This run uses the ASAP7 PDK with modified .lib files. The gates' delay, capacitance and power values were changed, so the results differ from those of the original ASAP7. The other PDK files (.lef, .gds, wire RC) are unchanged.

==> src/rtl/bcd_score_scanner.sv <==
// N-digit BCD score accumulator with saturating add handshake and a multiplexed
// active-low seven-segment scanner. Optional macro: LEADING_ZERO_BLANK_EN.
module bcd_score_scanner #(
    parameter int unsigned DIGITS      = 4,
    parameter int unsigned POINTS_W    = 4,
    parameter int unsigned REFRESH_DIV = 100000
) (
    input  logic                  clk,
    input  logic                  rst,
    input  logic                  add_valid,
    input  logic [POINTS_W-1:0]   add_pts,
    output logic                  add_ready,
    input  logic                  clear,
    output logic [4*DIGITS-1:0]   score_bcd,
    output logic                  overflow,
    output logic [DIGITS-1:0]     an,
    output logic [6:0]            seg
);
    localparam int unsigned SCORE_W = 4 * DIGITS;
    localparam int unsigned CNT_W   = (REFRESH_DIV > 1) ? $clog2(REFRESH_DIV) : 1;
    localparam int unsigned IDX_W   = $clog2(DIGITS);

    typedef enum logic {IDLE, COUNT} state_t;

    state_t              state;
    logic [POINTS_W-1:0] pending;
    logic [SCORE_W-1:0]  score_inc;
    logic                all_nines;
    logic                inc_carry;
    logic [CNT_W-1:0]    refresh_cnt;
    logic [IDX_W-1:0]    digit_idx;
    logic [3:0]          cur_digit;
    logic                cur_blank;

    function automatic logic [6:0] seg_glyph(input logic [3:0] d);
        case (d)
            4'd0:    seg_glyph = 7'b1000000;
            4'd1:    seg_glyph = 7'b1111001;
            4'd2:    seg_glyph = 7'b0100100;
            4'd3:    seg_glyph = 7'b0110000;
            4'd4:    seg_glyph = 7'b0011001;
            4'd5:    seg_glyph = 7'b0010010;
            4'd6:    seg_glyph = 7'b0000010;
            4'd7:    seg_glyph = 7'b1111000;
            4'd8:    seg_glyph = 7'b0000000;
            4'd9:    seg_glyph = 7'b0010000;
            default: seg_glyph = 7'b1111111;
        endcase
    endfunction

    // Ripple BCD +1; all_nines flags the saturation point
    always_comb begin
        score_inc = score_bcd;
        all_nines = 1'b1;
        inc_carry = 1'b1;
        for (int k = 0; k < int'(DIGITS); k++) begin
            if (score_bcd[4*k +: 4] != 4'd9) all_nines = 1'b0;
            if (inc_carry) begin
                if (score_bcd[4*k +: 4] == 4'd9) begin
                    score_inc[4*k +: 4] = 4'd0;
                end else begin
                    score_inc[4*k +: 4] = score_bcd[4*k +: 4] + 4'd1;
                    inc_carry = 1'b0;
                end
            end
        end
    end

    // Accumulator FSM: one point per cycle, clear has priority over any handshake
    always_ff @(posedge clk) begin
        if (rst || clear) begin
            state     <= IDLE;
            pending   <= '0;
            score_bcd <= '0;
            overflow  <= 1'b0;
            add_ready <= 1'b1;
        end else begin
            case (state)
                IDLE: begin
                    if (add_valid && add_ready && add_pts != '0) begin
                        pending   <= add_pts;
                        state     <= COUNT;
                        add_ready <= 1'b0;
                    end
                end
                COUNT: begin
                    if (all_nines) begin
                        overflow  <= 1'b1;
                        pending   <= '0;
                        state     <= IDLE;
                        add_ready <= 1'b1;
                    end else begin
                        score_bcd <= score_inc;
                        pending   <= pending - POINTS_W'(1);
                        if (pending == POINTS_W'(1)) begin
                            state     <= IDLE;
                            add_ready <= 1'b1;
                        end
                    end
                end
                default: begin
                    state     <= IDLE;
                    add_ready <= 1'b1;
                end
            endcase
        end
    end

`ifdef LEADING_ZERO_BLANK_EN
    logic zero_run;
`endif

    // Digit under the strobe, plus leading-zero blanking when enabled
    always_comb begin
        cur_digit = 4'd0;
        cur_blank = 1'b0;
        for (int k = 0; k < int'(DIGITS); k++) begin
            if (digit_idx == IDX_W'(k)) cur_digit = score_bcd[4*k +: 4];
        end
`ifdef LEADING_ZERO_BLANK_EN
        zero_run = 1'b1;
        for (int k = int'(DIGITS) - 1; k >= 1; k--) begin
            zero_run = zero_run & (score_bcd[4*k +: 4] == 4'd0);
            if (zero_run && digit_idx == IDX_W'(k)) cur_blank = 1'b1;
        end
`endif
    end

    // Scanner: anode and segments registered together from the same index
    always_ff @(posedge clk) begin
        if (rst) begin
            refresh_cnt <= '0;
            digit_idx   <= '0;
            an          <= {{(DIGITS-1){1'b1}}, 1'b0};
            seg         <= 7'b1000000;
        end else begin
            if (refresh_cnt == CNT_W'(REFRESH_DIV - 1)) begin
                refresh_cnt <= '0;
                digit_idx   <= (digit_idx == IDX_W'(DIGITS - 1)) ? '0 : digit_idx + IDX_W'(1);
            end else begin
                refresh_cnt <= refresh_cnt + CNT_W'(1);
            end
            an  <= ~(DIGITS'(1) << digit_idx);
            seg <= cur_blank ? 7'b1111111 : seg_glyph(cur_digit);
        end
    end
endmodule

==> config.mk <==
export PLATFORM = asap7
export DESIGN_NAME = bcd_score_scanner
export DESIGN_NICKNAME = d
export VERILOG_FILES = /design/src/rtl/bcd_score_scanner.sv
export SDC_FILE = /design/constraint.sdc
export NUM_CORES = 1
export LEC_CHECK = 0
export BC_NLDM_LIB_FILES = /design/modified/asap7sc7p5t_AO_RVT_FF_nldm_211120.lib /design/modified/asap7sc7p5t_INVBUF_RVT_FF_nldm_220122.lib /design/modified/asap7sc7p5t_OA_RVT_FF_nldm_211120.lib /design/modified/asap7sc7p5t_SIMPLE_RVT_FF_nldm_211120.lib /design/modified/asap7sc7p5t_SEQ_RVT_FF_nldm_220123.lib
export BUFFER_PORTS_ARGS = -buffer_cell BUFx4_ASAP7_75t_R
export CAP_MARGIN = 20
export CORE_ASPECT_RATIO = 2
export CORE_MARGIN = 1
export CORE_UTILIZATION = 50
export CORNER = BC
export DETAILED_ROUTE_END_ITERATION = 12
export PLACE_DENSITY = 0.71
export SLEW_MARGIN = 5
export SYNTH_ARGS = -nofsm -noshare
export SYNTH_HDL_FRONTEND = slang
export SYNTH_SLANG_ARGS = --single-unit
==> constraint.sdc <==
# times in ps, capacitances in fF
create_clock -name clk -period 715 [get_ports clk]
set_clock_uncertainty 10 [all_clocks]
set_input_delay 178.75 -clock clk [delete_from_list [all_inputs] [get_ports clk]]
set_output_delay 178.75 -clock clk [all_outputs]
set_load 5 [all_outputs]
==> asap7_excerpts/config.mk <==
# From asap7/config.mk (excerpt)
# A value set with ?= is a default, which the design's own settings replace.
export DONT_USE_CELLS          = *x1p*_ASAP7* *xp*_ASAP7*
export DONT_USE_CELLS          += SDF* ICG*
export MIN_ROUTING_LAYER       ?= M2
export MIN_CLK_ROUTING_LAYER   ?= M4
export MAX_ROUTING_LAYER       ?= M7
==> asap7_excerpts/tech.lef <==
# From asap7/lef/asap7_tech_1x_201209.lef (excerpt)
LAYER M2
  TYPE ROUTING ;
  DIRECTION HORIZONTAL ;
  WIDTH 0.018 ;
  PITCH 0.045 0.036 ;
END M2
LAYER M3
  TYPE ROUTING ;
  DIRECTION VERTICAL ;
  PITCH 0.036 ;
  WIDTH 0.018 ;
END M3
LAYER M4
  TYPE ROUTING ;
  DIRECTION HORIZONTAL ;
  PITCH 0.048 ;
  WIDTH 0.024 ;
END M4
LAYER M5
  TYPE ROUTING ;
  DIRECTION VERTICAL ;
  PITCH 0.048 ;
  WIDTH 0.024 ;
END M5
LAYER M6
  TYPE ROUTING ;
  DIRECTION HORIZONTAL ;
  PITCH 0.064 ;
  WIDTH 0.032 ;
END M6
LAYER M7
  TYPE ROUTING ;
  DIRECTION VERTICAL ;
  PITCH 0.064 ;
  WIDTH 0.032 ;
  TYPE ROUTING ;
  DIRECTION VERTICAL ;
END M7
# From asap7/lef/asap7sc7p5t_28_R_1x_220121a.lef (excerpt)
SITE asap7sc7p5t
  CLASS CORE ;
  SIZE 0.054 BY 0.270 ;
END asap7sc7p5t
==> asap7_excerpts/setRC.tcl <==
# From asap7/setRC.tcl (excerpt)
# kohm/um and fF/um, for estimates until the routed wires are extracted.
set_layer_rc -layer M2 -resistance 4.62311E-02 -capacitance 1.84542E-01
set_layer_rc -layer M3 -resistance 3.63251E-02 -capacitance 1.53955E-01
set_layer_rc -layer M4 -resistance 2.03083E-02 -capacitance 1.89434E-01
set_layer_rc -layer M5 -resistance 1.93005E-02 -capacitance 1.71593E-01
set_layer_rc -layer M6 -resistance 1.18619E-02 -capacitance 1.76146E-01
set_layer_rc -layer M7 -resistance 1.25311E-02 -capacitance 1.47030E-01
set_wire_rc -signal -resistance 3.23151E-02 -capacitance 1.73323E-01
set_wire_rc -clock -resistance 5.13971E-02 -capacitance 1.44549E-01
==> asap7_excerpts/modified/cells.lib <==
/* modified .lib (not the original values) */
/* An excerpt, not the whole library; the values are the modified ones that the flow read. Cells:
   for some kinds of gate, the type with the most instances after synthesis (run 1). Some cells of
   the worst setup path after layout (run 1) are included. Some of that path's arcs have their delay
   table, with only the index points near the path's slews and loads. Further tables are examples,
   with their first few index points only. Units and nominal conditions, the same in each file, are
   given once. Other cells, attributes and tables are omitted. */
/* /design/modified/asap7sc7p5t_AO_RVT_FF_nldm_211120.lib (modified) */
library (asap7sc7p5t_AO_RVT_FF_nldm_211120) {
  delay_model : table_lookup;
  capacitive_load_unit (1,ff);
  leakage_power_unit : "1pW";
  time_unit : "1ps";
  voltage_unit : "1V";
  nom_voltage : 0.77;
  lu_table_template (delay_template_7x7_x1) {
    variable_1 : input_net_transition;
    variable_2 : total_output_net_capacitance;
  }
  cell (AO21x1_ASAP7_75t_R) {
    area : 0.08748;
    leakage_power () {
      value : 104.979;
    }
    pin (Y) {
      direction : output;
      function : "(A1 * A2) + (B)";
      timing () {
        related_pin : "A1";
        timing_sense : positive_unate;
        timing_type : combinational;
        cell_rise (delay_template_7x7_x1) {
          index_1 ("5, 10");
          index_2 ("0.72, 1.44, 2.88");
          values ( \
            "23.2574, 27.5479, 35.2328", \
            "24.9134, 29.2109, 36.8856" \
          );
        }
      }
    }
    pin (A1) {
      direction : input;
      capacitance : 0.502206;
    }
    pin (A2) {
      direction : input;
      capacitance : 0.51368;
    }
    pin (B) {
      direction : input;
      capacitance : 0.513915;
    }
  }
}
/* /design/modified/asap7sc7p5t_INVBUF_RVT_FF_nldm_220122.lib (modified) */
library (asap7sc7p5t_INVBUF_RVT_FF_nldm_211120) {
  lu_table_template (delay_template_7x7_x1) {
    variable_1 : input_net_transition;
    variable_2 : total_output_net_capacitance;
  }
  power_lut_template (power_template_7x7_x1) {
    variable_1 : input_transition_time;
    variable_2 : total_output_net_capacitance;
  }
  cell (BUFx2_ASAP7_75t_R) {
    area : 0.0729;
    leakage_power () {
      value : 88.7182;
    }
    pin (Y) {
      direction : output;
      function : "A";
      internal_power () {
        related_pin : "A";
        rise_power (power_template_7x7_x1) {
          index_1 ("5, 10");
          index_2 ("1.44, 2.88");
          values ( \
            "0.157715, 0.164912", \
            "0.152994, 0.159261" \
          );
        }
      }
    }
    pin (A) {
      direction : input;
      capacitance : 0.582812;
    }
  }
  cell (BUFx4_ASAP7_75t_R) {
    area : 0.10206;
    pin (Y) {
      direction : output;
      function : "A";
      timing () {
        related_pin : "A";
        timing_sense : positive_unate;
        timing_type : combinational;
        cell_rise (delay_template_7x7_x1) {
          index_1 ("20, 40, 80, 160");
          index_2 ("2.88, 5.76, 11.52");
          values ( \
            "22.6094, 25.2545, 29.7397", \
            "27.7883, 30.476, 35.002", \
            "34.7753, 37.6131, 42.2646", \
            "43.6238, 46.7362, 51.6279" \
          );
        }
      }
    }
    pin (A) {
      direction : input;
      capacitance : 0.587786;
    }
  }
  cell (INVx1_ASAP7_75t_R) {
    area : 0.04374;
    leakage_power () {
      value : 29.0284;
    }
    pin (Y) {
      direction : output;
      function : "!A";
      timing () {
        related_pin : "A";
        timing_sense : negative_unate;
        timing_type : combinational;
        cell_rise (delay_template_7x7_x1) {
          index_1 ("20, 40, 80");
          index_2 ("1.44, 2.88, 5.76");
          values ( \
            "14.0966, 19.6106, 28.887", \
            "18.7712, 26.1577, 37.3425", \
            "25.364, 35.2104, 50.268" \
          );
        }
      }
    }
    pin (A) {
      direction : input;
      capacitance : 0.615344;
    }
  }
}
/* /design/modified/asap7sc7p5t_OA_RVT_FF_nldm_211120.lib (modified) */
library (asap7sc7p5t_OA_RVT_FF_nldm_211120) {
  lu_table_template (delay_template_7x7_x1) {
    variable_1 : input_net_transition;
    variable_2 : total_output_net_capacitance;
  }
  cell (OA21x2_ASAP7_75t_R) {
    area : 0.10206;
    leakage_power () {
      value : 89.9787;
    }
    pin (Y) {
      direction : output;
      function : "(A1 * B) + (A2 * B)";
      timing () {
        related_pin : "A1";
        timing_sense : positive_unate;
        timing_type : combinational;
        cell_rise (delay_template_7x7_x1) {
          index_1 ("5, 10");
          index_2 ("1.44, 2.88");
          values ( \
            "16.5691, 19.25", \
            "18.1173, 20.7988" \
          );
        }
      }
    }
    pin (A1) {
      direction : input;
      capacitance : 0.401932;
    }
    pin (A2) {
      direction : input;
      capacitance : 0.421519;
    }
    pin (B) {
      direction : input;
      capacitance : 0.413609;
    }
  }
}
/* /design/modified/asap7sc7p5t_SIMPLE_RVT_FF_nldm_211120.lib (modified) */
library (asap7sc7p5t_SIMPLE_RVT_FF_nldm_250407) {
  lu_table_template (delay_template_7x7) {
    variable_1 : input_net_transition;
    variable_2 : total_output_net_capacitance;
  }
  power_lut_template (power_template_7x7) {
    variable_1 : input_transition_time;
    variable_2 : total_output_net_capacitance;
  }
  cell (AND3x1_ASAP7_75t_R) {
    area : 0.08748;
    cell_leakage_power : 71.5754;
    leakage_power () {
      value : 71.5754;
    }
    pin (Y) {
      direction : output;
      function : "(A * B * C)";
      timing () {
        related_pin : "A";
        timing_sense : positive_unate;
        timing_type : combinational;
        cell_rise (delay_template_7x7) {
          index_1 ("5, 10, 20");
          index_2 ("0.72, 1.44, 2.88");
          values ( \
            "27.8999, 32.4343, 40.1771", \
            "30.1241, 34.6333, 42.3641", \
            "34.5331, 39.066, 46.8211" \
          );
        }
      }
      internal_power () {
        related_pin : "C";
        rise_power (power_template_7x7) {
          index_1 ("5, 10, 20");
          index_2 ("0.72, 1.44");
          values ( \
            "0.296942, 0.305006", \
            "0.288187, 0.296164", \
            "0.280063, 0.285281" \
          );
        }
      }
    }
    pin (A) {
      direction : input;
      capacitance : 0.627189;
    }
    pin (B) {
      direction : input;
      capacitance : 0.587949;
    }
    pin (C) {
      direction : input;
      capacitance : 0.6196;
    }
  }
  cell (NAND2x1_ASAP7_75t_R) {
    area : 0.08748;
    cell_leakage_power : 110.264;
    leakage_power () {
      value : 110.264;
    }
    pin (Y) {
      direction : output;
      function : "(!A) + (!B)";
      timing () {
        related_pin : "A";
        timing_sense : negative_unate;
        timing_type : combinational;
        cell_rise (delay_template_7x7) {
          index_1 ("5, 10, 20");
          index_2 ("0.72, 1.44");
          values ( \
            "10.8569, 13.6601", \
            "13.1516, 15.9715", \
            "17.212, 20.5673" \
          );
        }
      }
    }
    pin (A) {
      direction : input;
      capacitance : 1.01424;
    }
    pin (B) {
      direction : input;
      capacitance : 1.01572;
    }
  }
  cell (NOR2x1_ASAP7_75t_R) {
    area : 0.08748;
    cell_leakage_power : 49.5427;
    leakage_power () {
      value : 49.5427;
    }
    pin (Y) {
      direction : output;
      function : "(!A * !B)";
      timing () {
        related_pin : "A";
        timing_sense : negative_unate;
        timing_type : combinational;
        cell_rise (delay_template_7x7) {
          index_1 ("5, 10, 20");
          index_2 ("0.72, 1.44, 2.88");
          values ( \
            "8.92376, 11.4083, 16.2677", \
            "10.5267, 13.0905, 17.9742", \
            "12.5917, 15.6485, 21.0751" \
          );
        }
      }
    }
    pin (A) {
      direction : input;
      capacitance : 0.751714;
    }
    pin (B) {
      direction : input;
      capacitance : 0.761891;
    }
  }
  cell (OR3x1_ASAP7_75t_R) {
    area : 0.08748;
    cell_leakage_power : 101.929;
    leakage_power () {
      value : 101.929;
    }
    pin (Y) {
      direction : output;
      function : "(A) + (B) + (C)";
      timing () {
        related_pin : "A";
        timing_sense : positive_unate;
        timing_type : combinational;
        cell_rise (delay_template_7x7) {
          index_1 ("5, 10");
          index_2 ("0.72, 1.44");
          values ( \
            "10.1852, 12.3074", \
            "11.62, 13.7449" \
          );
        }
      }
    }
    pin (A) {
      direction : input;
      capacitance : 0.444513;
    }
    pin (B) {
      direction : input;
      capacitance : 0.416967;
    }
    pin (C) {
      direction : input;
      capacitance : 0.439462;
    }
  }
  cell (XNOR2x2_ASAP7_75t_R) {
    area : 0.16038;
    cell_leakage_power : 140.472;
    leakage_power () {
      value : 140.472;
    }
    pin (Y) {
      direction : output;
      function : "(A * B) + (!A * !B)";
      timing () {
        related_pin : "A";
        timing_sense : non_unate;
        timing_type : combinational;
        cell_rise (delay_template_7x7) {
          index_1 ("5, 10, 20");
          index_2 ("1.44, 2.88");
          values ( \
            "31.3103, 34.7341", \
            "33.055, 36.4869", \
            "36.1085, 39.536" \
          );
        }
      }
    }
    pin (A) {
      direction : input;
      capacitance : 0.833325;
    }
    pin (B) {
      direction : input;
      capacitance : 0.781042;
    }
  }
}
/* /design/modified/asap7sc7p5t_SEQ_RVT_FF_nldm_220123.lib (modified) */
library (asap7sc7p5t_SEQ_RVT_FF_nldm_220123) {
  lu_table_template (delay_template_7x7) {
    variable_1 : input_net_transition;
    variable_2 : total_output_net_capacitance;
  }
  power_lut_template (passive_power_template_7x1) {
    variable_1 : input_transition_time;
  }
  cell (DFFHQNx1_ASAP7_75t_R) {
    area : 0.2916;
    leakage_power () {
      value : 213.991;
    }
    pin (QN) {
      direction : output;
      function : "IQN";
      timing () {
        related_pin : "CLK";
        timing_sense : non_unate;
        timing_type : rising_edge;
        cell_fall (delay_template_7x7) {
          index_1 ("20, 40");
          index_2 ("5.76, 11.52");
          values ( \
            "91.2936, 115.998", \
            "97.8395, 122.527" \
          );
        }
      }
    }
    pin (CLK) {
      direction : input;
      capacitance : 0.454149;
      internal_power () {
        when : "(!D * !QN)";
        fall_power (passive_power_template_7x1) {
          index_1 ("5, 10");
          values ( \
            "0.540154, 0.535794" \
          );
        }
      }
    }
    pin (D) {
      direction : input;
      capacitance : 0.540574;
    }
    ff (IQN,IQNN) {
      clocked_on : "CLK";
      next_state : "!D";
    }
  }
}
The following results are with the modified .lib, not the original.
**Word-level counts from Yosys, hierarchy flattened**

Memories as Yosys holds them, arrays and structs flattened. A register that Yosys moved wholly into a read port is not among the register bits.
Cells that the tools add are included.

- Register bits: 46
- Memory bits (read-only): 112
- Input bits: 8
- Output and inout port bits: 29
- Logic and storage cells: 79
- Memories kept: 1

Memory list:

| memory | depth | bits a word | read ports | clocked after Yosys merged registers in | wr ports | RTL line | source |
|---|---|---|---|---|---|---|---|
| (name not given) | 16 | 7 | 1 | 1 | 0 | 36 | `case (d)` |

- Add/subtract/negate cells: 7
- Eq/ne operators: 15
- Shift operators: 1
- Mux-type cells: 29
- Bitwise operators: 3
- Reduce and logical (&&, ||, !) cells: 12

Operator list:

| kind | number |
|---|---|
| 4-bit 2-to-1 mux | 10 |
| 17-bit by 1-bit adder with 17-bit output, second input constant | 1 |
| 17-bit == test, second input constant | 1 |
| 4-bit by 1-bit adder with 4-bit output, second input constant | 4 |
| 4-bit == test, second input constant | 4 |
| 4-bit != test, second input constant | 4 |
| 1-bit 2-to-1 mux | 15 |
| 3-bit AND reduction | 3 |
| 4-bit one-hot mux with 2 select lines | 1 |
| 2-bit AND reduction | 3 |
| 2-bit == test, second input constant | 2 |
| 4-bit by 1-bit == test with 1-bit output, second input constant | 1 |
| 4-bit inverter | 1 |
| 1-bit one-hot mux with 2 select lines | 2 |
| 4-bit nonzero test | 1 |
| 1-bit by 2-bit left shift with 4-bit output, first input constant | 1 |
| 4-bit by 1-bit subtractor with 4-bit output, second input constant | 1 |
| 3-bit by 1-bit != test with 1-bit output, second input constant | 1 |
| 2-bit by 1-bit adder with 2-bit output, second input constant | 1 |
| 2-bit by 1-bit == test with 1-bit output, second input constant | 1 |
| 1-bit logical AND | 2 |
| 2-bit logical NOT | 1 |
| 2-bit 2-to-1 mux | 1 |
| 2-bit != test, second input constant | 1 |
| other kinds (3) | 4 |

**Logic depth before layout (Yosys ltp)**

Gate-level depths: netlist (run 1).

- Word-level depth: 7
- Mapped depth: 8
- Mapped depth without buffers: 5

**Worst setup path after synthesis (run 1)**

Ideal clock, no wire load.

- Kind: input to register
- Start: input port add_pts[3]
- End: register pending[1]
- Library setup time: 24.9 ps
- Arrival time: 349.4 ps
- Required time: 680.1 ps
- Slack: 330.7 ps
- Cell stages on the path: 6
- Buffers on the path: 1
- Path through: OR4x1 NAND3x1 AND2x2 AO21x1 AO32x1 BUFx2

- Cells in the longest elaborated chain, start to end: 3

RTL lines:

| what | RTL line | source |
|---|---|---|
| start, declared | 11 | `input logic [POINTS_W-1:0] add_pts,` |
| 4-bit nonzero test | 80 | `if (add_valid && add_ready && add_pts != '0) begin` |
| 1-bit logical AND | 80 |  |
| 2-bit != test (no line) | - |  |
| end signal, assigned | 81 | `pending <= add_pts;` |
| end signal, assigned | 94 | `pending <= pending - POINTS_W'(1);` |
| end, declared | 26 | `logic [POINTS_W-1:0] pending;` |

Every way passes these cells.
A chain may end at the register's enable or synchronous reset.

**Final worst setup path (run 1)**

- Start: register score_bcd[1]
- End: output port score_bcd[1]

RTL lines:

| what | RTL line | source |
|---|---|---|
| start, declared | 14 | `output logic [4*DIGITS-1:0] score_bcd,` |
| start signal, assigned | 93 | `score_bcd <= score_inc;` |

No word-level cell between the ends.

**The excerpt's cells in the synthesized netlist (run 1)**

Cells by type:

| cell type | number | area of all instances (um^2) |
|---|---|---|
| DFFHQNx1 | 53 | 15.455 |
| INVx1 | 39 | 1.706 |
| AND3x1 | 28 | 2.449 |
| BUFx2 | 27 | 1.968 |
| OA21x2 | 19 | 1.939 |
| NAND2x1 | 18 | 1.575 |
| OR3x1 | 14 | 1.225 |
| AO21x1 | 11 | 0.962 |
| NOR2x1 | 10 | 0.875 |
| XNOR2x2 | 5 | 0.802 |
| other types (24) | 121 | 14.434 |
| total | 345 | 43.390 |

**Cell delays on the worst setup path of the routed design (run 1)**

Extracted parasitics: loads include the wires, and delays are computed at the effective capacitance, not at the whole load.

- Kind: register to output
- Clock arrival at the launching flip-flop: 44.2 ps

Arc by arc:

| cell type | pins | edge in and out | wire delay to the input (ps) | slew at the input (ps) | fanout | output load (fF) | arc delay (ps) |
|---|---|---|---|---|---|---|---|
| DFFHQNx1 | CLK->QN | rise->fall | 0.0 | 22.0 | 8 | 6.33 | 94.2 |
| INVx1 | A->Y | fall->rise | 0.3 | 70.3 | 6 | 3.80 | 37.4 |
| BUFx4 | A->Y | rise->rise | 0.3 | 48.2 | 1 | 5.12 | 31.1 |

- Arrival time: 208.1 ps
- Required time: 526.2 ps
- Slack: 318.2 ps

The following results are with the modified .lib, not the original.
==> results.py, run 1 <==
metrics = {
    "power": {
        "leakage_nw": 37.2,
        "p_sw_w": 0.0000423,
        "p_int_w": 0.000110,
        "seqPwrFrac": 0.560,
        "power.share.combinational": 0.079,
        "peakVddDrop_mv": 1.13,
        "p_sw_frac": 0.278,
        "powerDensity_nw_per_um2": 3130,
        "p_clk_frac": 0.361,
    },
    "finish": {
        "drive_gt1_frac": 0.355,
        "nets": 368,
        "final_cells": 457,
        "mostFrequentLayoutCells": "DFFHQNx1 (53), BUFx4 (41), INVx1 (39)",
        "fillers": 467,
        "final_common_cell": "DFFHQNx1",
        "syn_to_final_growth_pct": 12.2,
        "diodes": 0,
    },
    "clocking": {
        "cts_buffers": 5,
        "cts_tree": "done",
        "ctsLongestPathBuffers": 2,
        "cts_sinks": 53,
        "clk_latency_ps": 44,
        "cts_hold_buf": 0,
        "cts_setup_buffers": 0,
        "root_buffer": "BUFx4",
        "cts_resized": 0,
        "htree_levels": 2,
        "clkTransAtPathRegs_ps": 22,
    },
    "global_routing": {
        "grt_first_pass_wirelength_um": 1220,
        "grt_pass1_vias": 2809,
        "grt-ovfl-total": 0,
        "grt_max_degree": 22,
        "grtUsageTotal": 0.0716,
    },
    "floorplanning": {
        "fp.dieH_um": 15.2,
        "dieArea_um2": 130,
        "die_w_um": 8.59,
        "core_area_um2": 84.7,
        "rows": 48,
        "initial_utilization": 0.512,
        "num_io_pins": 37,
    },
    "sta": {
        "drv_slew": 0,
        "clock.fmax_mhz": 2520,
        "rsz0062_at_grt": "no",
        "slew_headroom": 0.562,
        "hold_viol": 0,
        "min_period_ps": 397,
        "setup_tns_ps": 0,
        "worst_pin_slew_ps": 140,
        "timing.hold.ws_ps": 56.2,
        "setup_viol": 0,
        "period_share": 0.555,
    },
    "yosys": {
        "synth_nets": 353,
        "postSynthAreaPerCell_um2": 0.126,
        "yosys.area.top_type": "DFFHQNx1",
        "synth_cell_type_count": 34,
        "synthCells": 345,
        "ys_seq_area_frac": 0.356,
        "ys_top_cells_by_area": "DFFHQNx1 (36%), AND3x1 (5.6%), BUFx2 (4.5%)",
        "synth_seq_cells": 53,
        "synth.cell_area_um2": 43.4,
        "ys_warn_count": 1,
        "ys_async_sr_fraction": 0,
        "synth.top_cell.area_share": 0.356,
        "synth_ff_type": "DFFHQNx1",
    },
    "hold_path": {
        "worstHoldPathType": "register to register",
    },
    "routing": {
        "dr_total_vias": 2933,
        "drtPass1Iterations": 4,
        "remaining_drc_errors": 0,
        "wire_per_inst_um": 1.65,
        "ant_nets": 0,
        "drtIter0Drc": 52,
        "vias_per_cell": 6.42,
        "routed_wl_um": 753,
    },
    "critical_path": {
        "path_class": "register to output port",
        "cp_data_required_time_ps": 526,
        "crit_family": "flip-flops",
        "crit_path_end_kind": "output port",
        "crit_buf_inv": 2,
        "slowest_delay_ps": 94,
        "cp_cell_sequence": "INVx1, BUFx4",
        "crit_path_start_kind": "register",
        "critical_path.max_fanout": 8,
        "critPathSlowestCell": "DFFHQNx1",
        "cp_data_arrival_time_ps": 208,
    },
    "run": {
        "maxCapViolCount": 0,
    },
    "place": {
        "dp_hpwl_um": 601,
        "gp_congestion": 0.557,
        "io_buffers": 36,
        "dp.cells": 449,
    },
    "run_status": {
        "status": "finished clean",
    },
}
worst reg2reg max path: stages (launching register included):
cell,delay (ps)
DFFHQNx1,116
NOR2x1,59
AND5x1,65
OA211x2,35
XNOR2x2,34
AND2x2,26
final timing paths:
path	cells past startpoint	startpoint	end	slack (ps)
min	2	overflow$_SDFFE_PP0P_	overflow$_SDFFE_PP0P_	56
min reg2reg	2	overflow$_SDFFE_PP0P_	overflow$_SDFFE_PP0P_	56
max reg2reg	5	state$_SDFF_PP0_	score_bcd[8]$_SDFFE_PP0P_	356
max	2	score_bcd[1]$_SDFFE_PP0P_	score_bcd[1]	318
layer usage:
metal | GRT usage | share of wire | routed length [µm] | vias up
M2 | 0.117 | 0.33 | 245 | 1564
M4 | 0.0217 | 0.061 | 46 | 23
M3 | 0.176 | 0.58 | 436 | 117
M7 | 0 | 0 | 0 | -
M1 | - | - | - | 1229
M5 | 0.0275 | 0.032 | 24 | 0
M6 | 0 | 0 | 0 | 0
per-stage QoR:
stage           util  setup WS [ps]  instance area (µm²)  power [W]
2_1_floorplan      -            331                 43.4  0.0000983
3_3_place_gp   0.564            318                 47.7   0.000100
3_5_place_dp   0.564            314                 47.7   0.000101
4_1_cts        0.575            320                 48.7   0.000153
5_1_grt        0.575            311                 48.7   0.000156
6_report       0.575            318                 48.7   0.000152
registers in the layout, summed over array words and instances, names as in the netlist:
name         count
state            1
digit_idx        2
overflow         1
an               4
add_ready        1
refresh_cnt     17
pending          4
seg              7
score_bcd       16
kinds of logic after synthesis:
logic type / after synthesis / share of synthesized area
simple gates: 136 / 0.299
compound gates: 77 / 0.224
buf+inv: 72 / 0.0948
flops: 53 / 0.356
xor+xnor: 7 / 0.0259
power by group through the flow:
stage	Combinational [W]	Clock, W	Sequential [W]
6_report	0.0000120	0.0000549	0.0000852
3_5_place_dp	0.0000120	0	0.0000885
3_3_place_gp	0.0000119	0	0.0000885
5_1_grt	0.0000126	0.0000586	0.0000853
4_1_cts	0.0000121	0.0000562	0.0000852
2_1_floorplan	0.0000102	0	0.0000881
cell type report:
cell class	instances	area, µm²	area share
clock inverters	2	0.190	0.00389
multi-input cells	220	23.8	0.489
well taps	96	2.80	0.0575
clock buffers	6	0.744	0.0153
inverters	44	2.00	0.0410
repair buffers	36	3.67	0.0755
flip-flops and latches	53	15.5	0.317
synth_stat cells, types with 10 or more instances:
cell / instances
DFFHQNx1: 53
INVx1: 39
AND3x1: 28
BUFx2: 27
AND2x2: 20
OA21x2: 19
NAND2x1: 18
OR3x1: 14
AO21x1: 11
OA211x2: 11
NOR2x1: 10
Note: power is estimated with default switching activity, not from simulation.
==> inputs of run 2 (changes only) <==
Settings changed: ABC_AREA set to 1, PLACE_DENSITY 0.71 to 0.73.
Clock period 715 ps to 321 ps, I/O delays scaled along.
The following results are with the modified .lib, not the original.
==> results.py, run 2 <==
metrics = {
    "run_status": {
        "status": "finished clean",
    },
    "routing": {
        "wire_per_inst_um": 1.38,
        "drtPass1Iterations": 3,
        "drtIter0Drc": 15,
        "ant_nets": 0,
        "dr_total_vias": 3125,
        "routed_wl_um": 801,
        "vias_per_cell": 5.40,
        "remaining_drc_errors": 0,
    },
    "sta": {
        "setup_tns_ps": 0,
        "slew_headroom": 0.657,
        "clock.fmax_mhz": 3480,
        "rsz0062_at_grt": "no",
        "hold_viol": 0,
        "period_share": 0.896,
        "worst_pin_slew_ps": 110,
        "min_period_ps": 288,
        "setup_viol": 0,
        "drv_slew": 0,
    },
    "yosys": {
        "synth_commonest_cells": "INVx1 (89), OAI21x1 (68), NOR2x1 (62)",
        "ys_warn_count": 1,
        "ys_top_cells_by_area": "DFFHQNx1 (31%), OAI21x1 (16%), NOR2x1 (11%)",
        "ys_async_sr_fraction": 0,
        "yosys.area.top_type": "DFFHQNx1",
        "synth_most_common_cell": "INVx1",
        "ys_seq_area_frac": 0.305,
        "postSynthAreaPerCell_um2": 0.117,
        "synth_ff_type": "DFFHQNx1",
        "synth_seq_cells": 53,
        "synthCells": 434,
        "synth.cell_area_um2": 50.6,
        "synth_nets": 442,
        "synth_cell_type_count": 31,
        "synth.top_cell.area_share": 0.305,
    },
    "place": {
        "gp_congestion": 0.570,
        "dp_hpwl_um": 687,
        "io_buffers": 36,
    },
    "hold_path": {
        "worstHoldPathType": "input port to register",
    },
    "global_routing": {
        "grt_pass1_vias": 3249,
        "grt-ovfl-total": 0,
        "grt_max_degree": 17,
        "grt_first_pass_wirelength_um": 1400,
        "grtUsageTotal": 0.0734,
    },
    "critical_path": {
        "reg2reg_slack_ps": 33,
        "cp_data_arrival_time_ps": 311,
        "cp_data_required_time_ps": 345,
        "crit_path_start_kind": "register",
        "path_class": "register to register",
        "crit_path_end_kind": "register",
        "critical_path.max_fanout": 16,
    },
    "finish": {
        "top_register": "refresh_cnt",
        "fillers": 571,
        "diodes": 0,
        "largest_reg_flops": 17,
        "drive_gt1_frac": 0.286,
        "utilization": 0.584,
        "nets": 482,
        "syn_to_final_growth_pct": 14.5,
        "final_common_cell": "INVx1",
        "layout_top_registers": "refresh_cnt x17, score_bcd x16, seg x7",
        "mostFrequentLayoutCells": "INVx1 (89), OAI21x1 (68), NOR2x1 (62)",
    },
    "floorplanning": {
        "num_io_pins": 37,
        "rows": 52,
        "dieArea_um2": 148,
        "core_area_um2": 99.3,
        "die_w_um": 9.11,
        "initial_utilization": 0.510,
        "fp.dieH_um": 16.2,
    },
    "run": {
        "maxCapViolCount": 0,
    },
    "clocking": {
        "clk_latency_ps": 44,
        "root_buffer": "BUFx4",
        "htree_levels": 2,
        "cts_resized": 0,
        "cts_tree": "done",
        "clkTransAtPathRegs_ps": 21,
        "cts_buffers": 5,
        "cts_hold_buf": 0,
        "ctsLongestPathBuffers": 2,
        "cts_sinks": 53,
        "cts_setup_buffers": 0,
    },
    "power": {
        "peakVddDrop_mv": 3.07,
        "leakage_nw": 42.8,
        "powerDensity_nw_per_um2": 6210,
    },
}
## run 2: changes by cell type after synthesis, moves of 14 or more
| cell | previous run | this run |
|---|---|---|
| AND2x2 | 20 | 6 |
| AND3x1 | 28 | 5 |
| BUFx2 | 27 | 13 |
| INVx1 | 39 | 89 |
| NAND2x2 | 0 | 14 |
| NOR2x1 | 10 | 62 |
| OAI21x1 | 7 | 68 |
## run 2: cell type report
class / count / area [µm²] / area share
multi-input cells: 257 / 28.2 / 0.487
repair buffers: 51 / 4.99 / 0.0860
clock inverters: 1 / 0.0875 / 0.00151
inverters: 106 / 5.19 / 0.0896
flip-flops and latches: 53 / 15.5 / 0.267
clock buffers: 7 / 0.977 / 0.0169
well taps: 104 / 3.03 / 0.0523
## run 2: path summary, 6_finish.rpt
check                                  start  cells past startpoint                          to
setup / recovery   score_bcd[0]$_SDFFE_PP0P_                      9   score_bcd[4]$_SDFFE_PP0P_
hold / removal                           rst                      2           seg[3]$_SDFF_PP0_
setup reg to reg   score_bcd[0]$_SDFFE_PP0P_                      9   score_bcd[4]$_SDFFE_PP0P_
hold reg to reg   refresh_cnt[15]$_SDFF_PP0_                      3  refresh_cnt[15]$_SDFF_PP0_
## run 2: logic make-up after synthesis
| family | after synthesis | share of synthesized area |
|---|---|---|
| AO/OA/AOI/OAI | 88 | 0.199 |
| XOR/XNOR | 13 | 0.0415 |
| buffers and inverters | 124 | 0.137 |
| flip-flops | 53 | 0.305 |
| AND/OR/NAND/NOR | 156 | 0.317 |
## run 2: layer usage
| metal | vias to the layer above | share of wire | track usage | wire length [µm] |
|---|---|---|---|---|
| M7 | - | 0 | 0 | 0 |
| M6 | 0 | 0 | 0 | 0 |
| M5 | 0 | 0.027 | 0.0204 | 22 |
| M4 | 21 | 0.044 | 0.0189 | 35 |
| M3 | 79 | 0.61 | 0.181 | 485 |
| M2 | 1628 | 0.32 | 0.128 | 257 |
| M1 | 1397 | - | - | - |
## run 2: critical path, stage by stage, from the launching register on
cell      delay (ps)
DFFHQNx1          81
INVx3             20
NAND2x2           12
NOR2x2            18
NAND2x2           17
OAI21x1           25
BUFx3             30
NOR2x2            16
AND2x2            32
NOR2x1             9
## run 2: where the power goes
group | total [W] | switching [W] | internal, W
logic | 0.0000373 | 0.0000204 | 0.0000168
registers | 0.000188 | 0.00000236 | 0.000186
clock network | 0.000135 | 0.0000770 | 0.0000575
## run 2: through the flow
stage	worst slack [ps]	cell area, µm²	hold WS [ps]	total power, W	cells
finish	33.4	58.0	32.3	0.000360	579
global route	21.4	58.0	30.7	0.000371	579
CTS	34.5	58.0	31.5	0.000363	579
detailed placement	29.4	56.9	55.2	0.000233	571
global placement	34.7	56.9	55.1	0.000233	571
floorplan	21.8	50.6	51.8	0.000227	434
==> inputs of run 3 (changes only) <==
Settings changed: RECOVER_POWER set to 25.
The following results are with the modified .lib, not the original.
==> results.py, run 3 (same netlist as run 2, synthesis figures left out) <==
metrics = {
    "run_status": {
        "status": "finished clean",
    },
    "clocking": {
        "clk_latency_ps": 45,
        "cts_tree": "done",
        "cts_setup_buffers": 0,
        "cts_resized": 0,
        "cts_buffers": 5,
        "clkTransAtPathRegs_ps": 23,
        "root_buffer": "BUFx4",
        "cts_hold_buf": 0,
        "ctsLongestPathBuffers": 2,
        "htree_levels": 2,
        "cts_sinks": 53,
    },
    "routing": {
        "routed_wl_um": 805,
        "drtIter0Drc": 13,
        "remaining_drc_errors": 0,
        "dr_total_vias": 3138,
        "wl_m2_um": 258,
        "vias_per_cell": 5.42,
        "wire_per_inst_um": 1.39,
        "wl_m3_um": 490,
        "top_layer": "M5",
        "ant_nets": 0,
        "drtPass1Iterations": 4,
        "wl_m4_um": 33,
    },
    "critical_path": {
        "r2r_end": "score_bcd[4]$_SDFFE_PP0P_",
        "path_class": "register to register",
        "crit_path_end_kind": "register",
        "cp_data_required_time_ps": 344,
        "r2r-start": "score_bcd[8]$_SDFFE_PP0P_",
        "critical_path.max_fanout": 16,
        "cp-endpoint": "score_bcd[4]$_SDFFE_PP0P_",
        "cp-startpoint": "score_bcd[8]$_SDFFE_PP0P_",
        "r2r_cells": 9,
        "crit_path_start_kind": "register",
        "cp_data_arrival_time_ps": 317,
        "reg2reg_slack_ps": 27,
    },
    "sta": {
        "hold_viol": 0,
        "slew_headroom": 0.654,
        "period_share": 0.917,
        "setup_viol": 0,
        "rsz0062_at_grt": "no",
        "setup_ws_ps": 26.8,
        "min_period_ps": 294,
        "setup_tns_ps": 0,
        "clock.fmax_mhz": 3400,
        "drv_slew": 0,
        "worst_pin_slew_ps": 111,
    },
    "finish": {
        "drive_gt1_frac": 0.282,
        "nets": 482,
        "layout_top_registers": "refresh_cnt x17, score_bcd x16, seg x7",
        "final_common_cell": "INVx1",
        "diodes": 0,
        "largest_reg_flops": 17,
        "top_register": "refresh_cnt",
        "syn_to_final_growth_pct": 14.2,
        "mostFrequentLayoutCells": "INVx1 (89), OAI21x1 (68), NOR2x1 (63)",
        "fillers": 570,
    },
    "floorplanning": {
        "fp.dieH_um": 16.2,
        "initial_utilization": 0.510,
        "num_io_pins": 37,
        "dieArea_um2": 148,
        "die_w_um": 9.11,
        "core_area_um2": 99.3,
        "rows": 52,
    },
    "global_routing": {
        "grt_max_degree": 17,
        "grt_pass1_vias": 3249,
        "grtUsageTotal": 0.0734,
        "grt_first_pass_wirelength_um": 1400,
        "grt-ovfl-total": 0,
    },
    "run": {
        "maxCapViolCount": 0,
    },
    "power": {
        "p_total_w": 0.000361,
        "powerDensity_nw_per_um2": 6240,
        "leakage_nw": 42.5,
        "peakVddDrop_mv": 3.10,
    },
    "place": {
        "dp_hpwl_um": 687,
        "io_buffers": 36,
        "detailedPlace.worstSlack_ps": 29.4,
        "gp_congestion": 0.570,
    },
    "hold_path": {
        "worstHoldPathType": "input port to register",
    },
}
run 3: cell count changes in the layout (fill, tap and decap cells not counted):
cell     before  now
BUFx2         0    3
BUFx3        15   12
NAND2x1      22   23
NAND2x2      14   13
NOR2x1       62   63
NOR2x2       11   10
run 3: worst min-delay path by stage:
stage	start	endpoint	slack (ps)	cells after the start
finish	rst	seg[3]$_SDFF_PP0_	32	2
floorplan	refresh_cnt[15]$_SDFF_PP0_	refresh_cnt[15]$_SDFF_PP0_	52	3
CTS	rst	seg[3]$_SDFF_PP0_	31	2
detailed placement	refresh_cnt[15]$_SDFF_PP0_	refresh_cnt[15]$_SDFF_PP0_	55	3
global placement	refresh_cnt[15]$_SDFF_PP0_	refresh_cnt[15]$_SDFF_PP0_	55	3
global route	rst	seg[3]$_SDFF_PP0_	31	2
run 3: per-stage QoR:
| step | utilization | instance area [µm²] | hold slack [ps] | cells |
|---|---|---|---|---|
| 2_1_floorplan | - | 50.6 | 51.8 | 434 |
| 3_3_place_gp | 0.573 | 56.9 | 55.1 | 571 |
| 3_5_place_dp | 0.573 | 56.9 | 55.2 | 571 |
| 4_1_cts | 0.584 | 58.0 | 31.5 | 579 |
| 5_1_grt | 0.582 | 57.8 | 30.7 | 579 |
| 6_report | 0.582 | 57.8 | 32.3 | 579 |
run 3: where the power goes:
group          switching (W)  internal (W)  leakage (nW)   total, W
sequential        0.00000236      0.000186          12.1   0.000188
combinational      0.0000205     0.0000168          29.5  0.0000373
clock              0.0000778     0.0000575         0.912   0.000135
total               0.000101      0.000260          42.5   0.000361
run 3: per-layer routing:
metal,up-vias,GRT usage
M1,1397,-
M2,1640,0.128
M3,79,0.181
M4,22,0.0189
M5,0,0.0204
M6,0,0
M7,-,0
run 3: critical path, cell delays in order, from the launching register on:
cell and delay, ps:
DFFHQNx1 81, INVx4 20, NAND2x2 11, NOR2x2 18, NAND2x1 22, OAI21x1 25
BUFx3 30, NOR2x2 16, AND2x2 32, NOR2x1 9
run 3: final cells by class:
class | count | area (µm²) | share of cell area
multi-input combinational | 257 | 28.1 | 0.486
sequential | 53 | 15.5 | 0.267
inverter | 106 | 5.19 | 0.0898
timing repair buffer | 51 | 4.94 | 0.0855
tap | 104 | 3.03 | 0.0525
clock buffer | 7 | 0.977 | 0.0169
clock inverter | 1 | 0.0875 | 0.00151
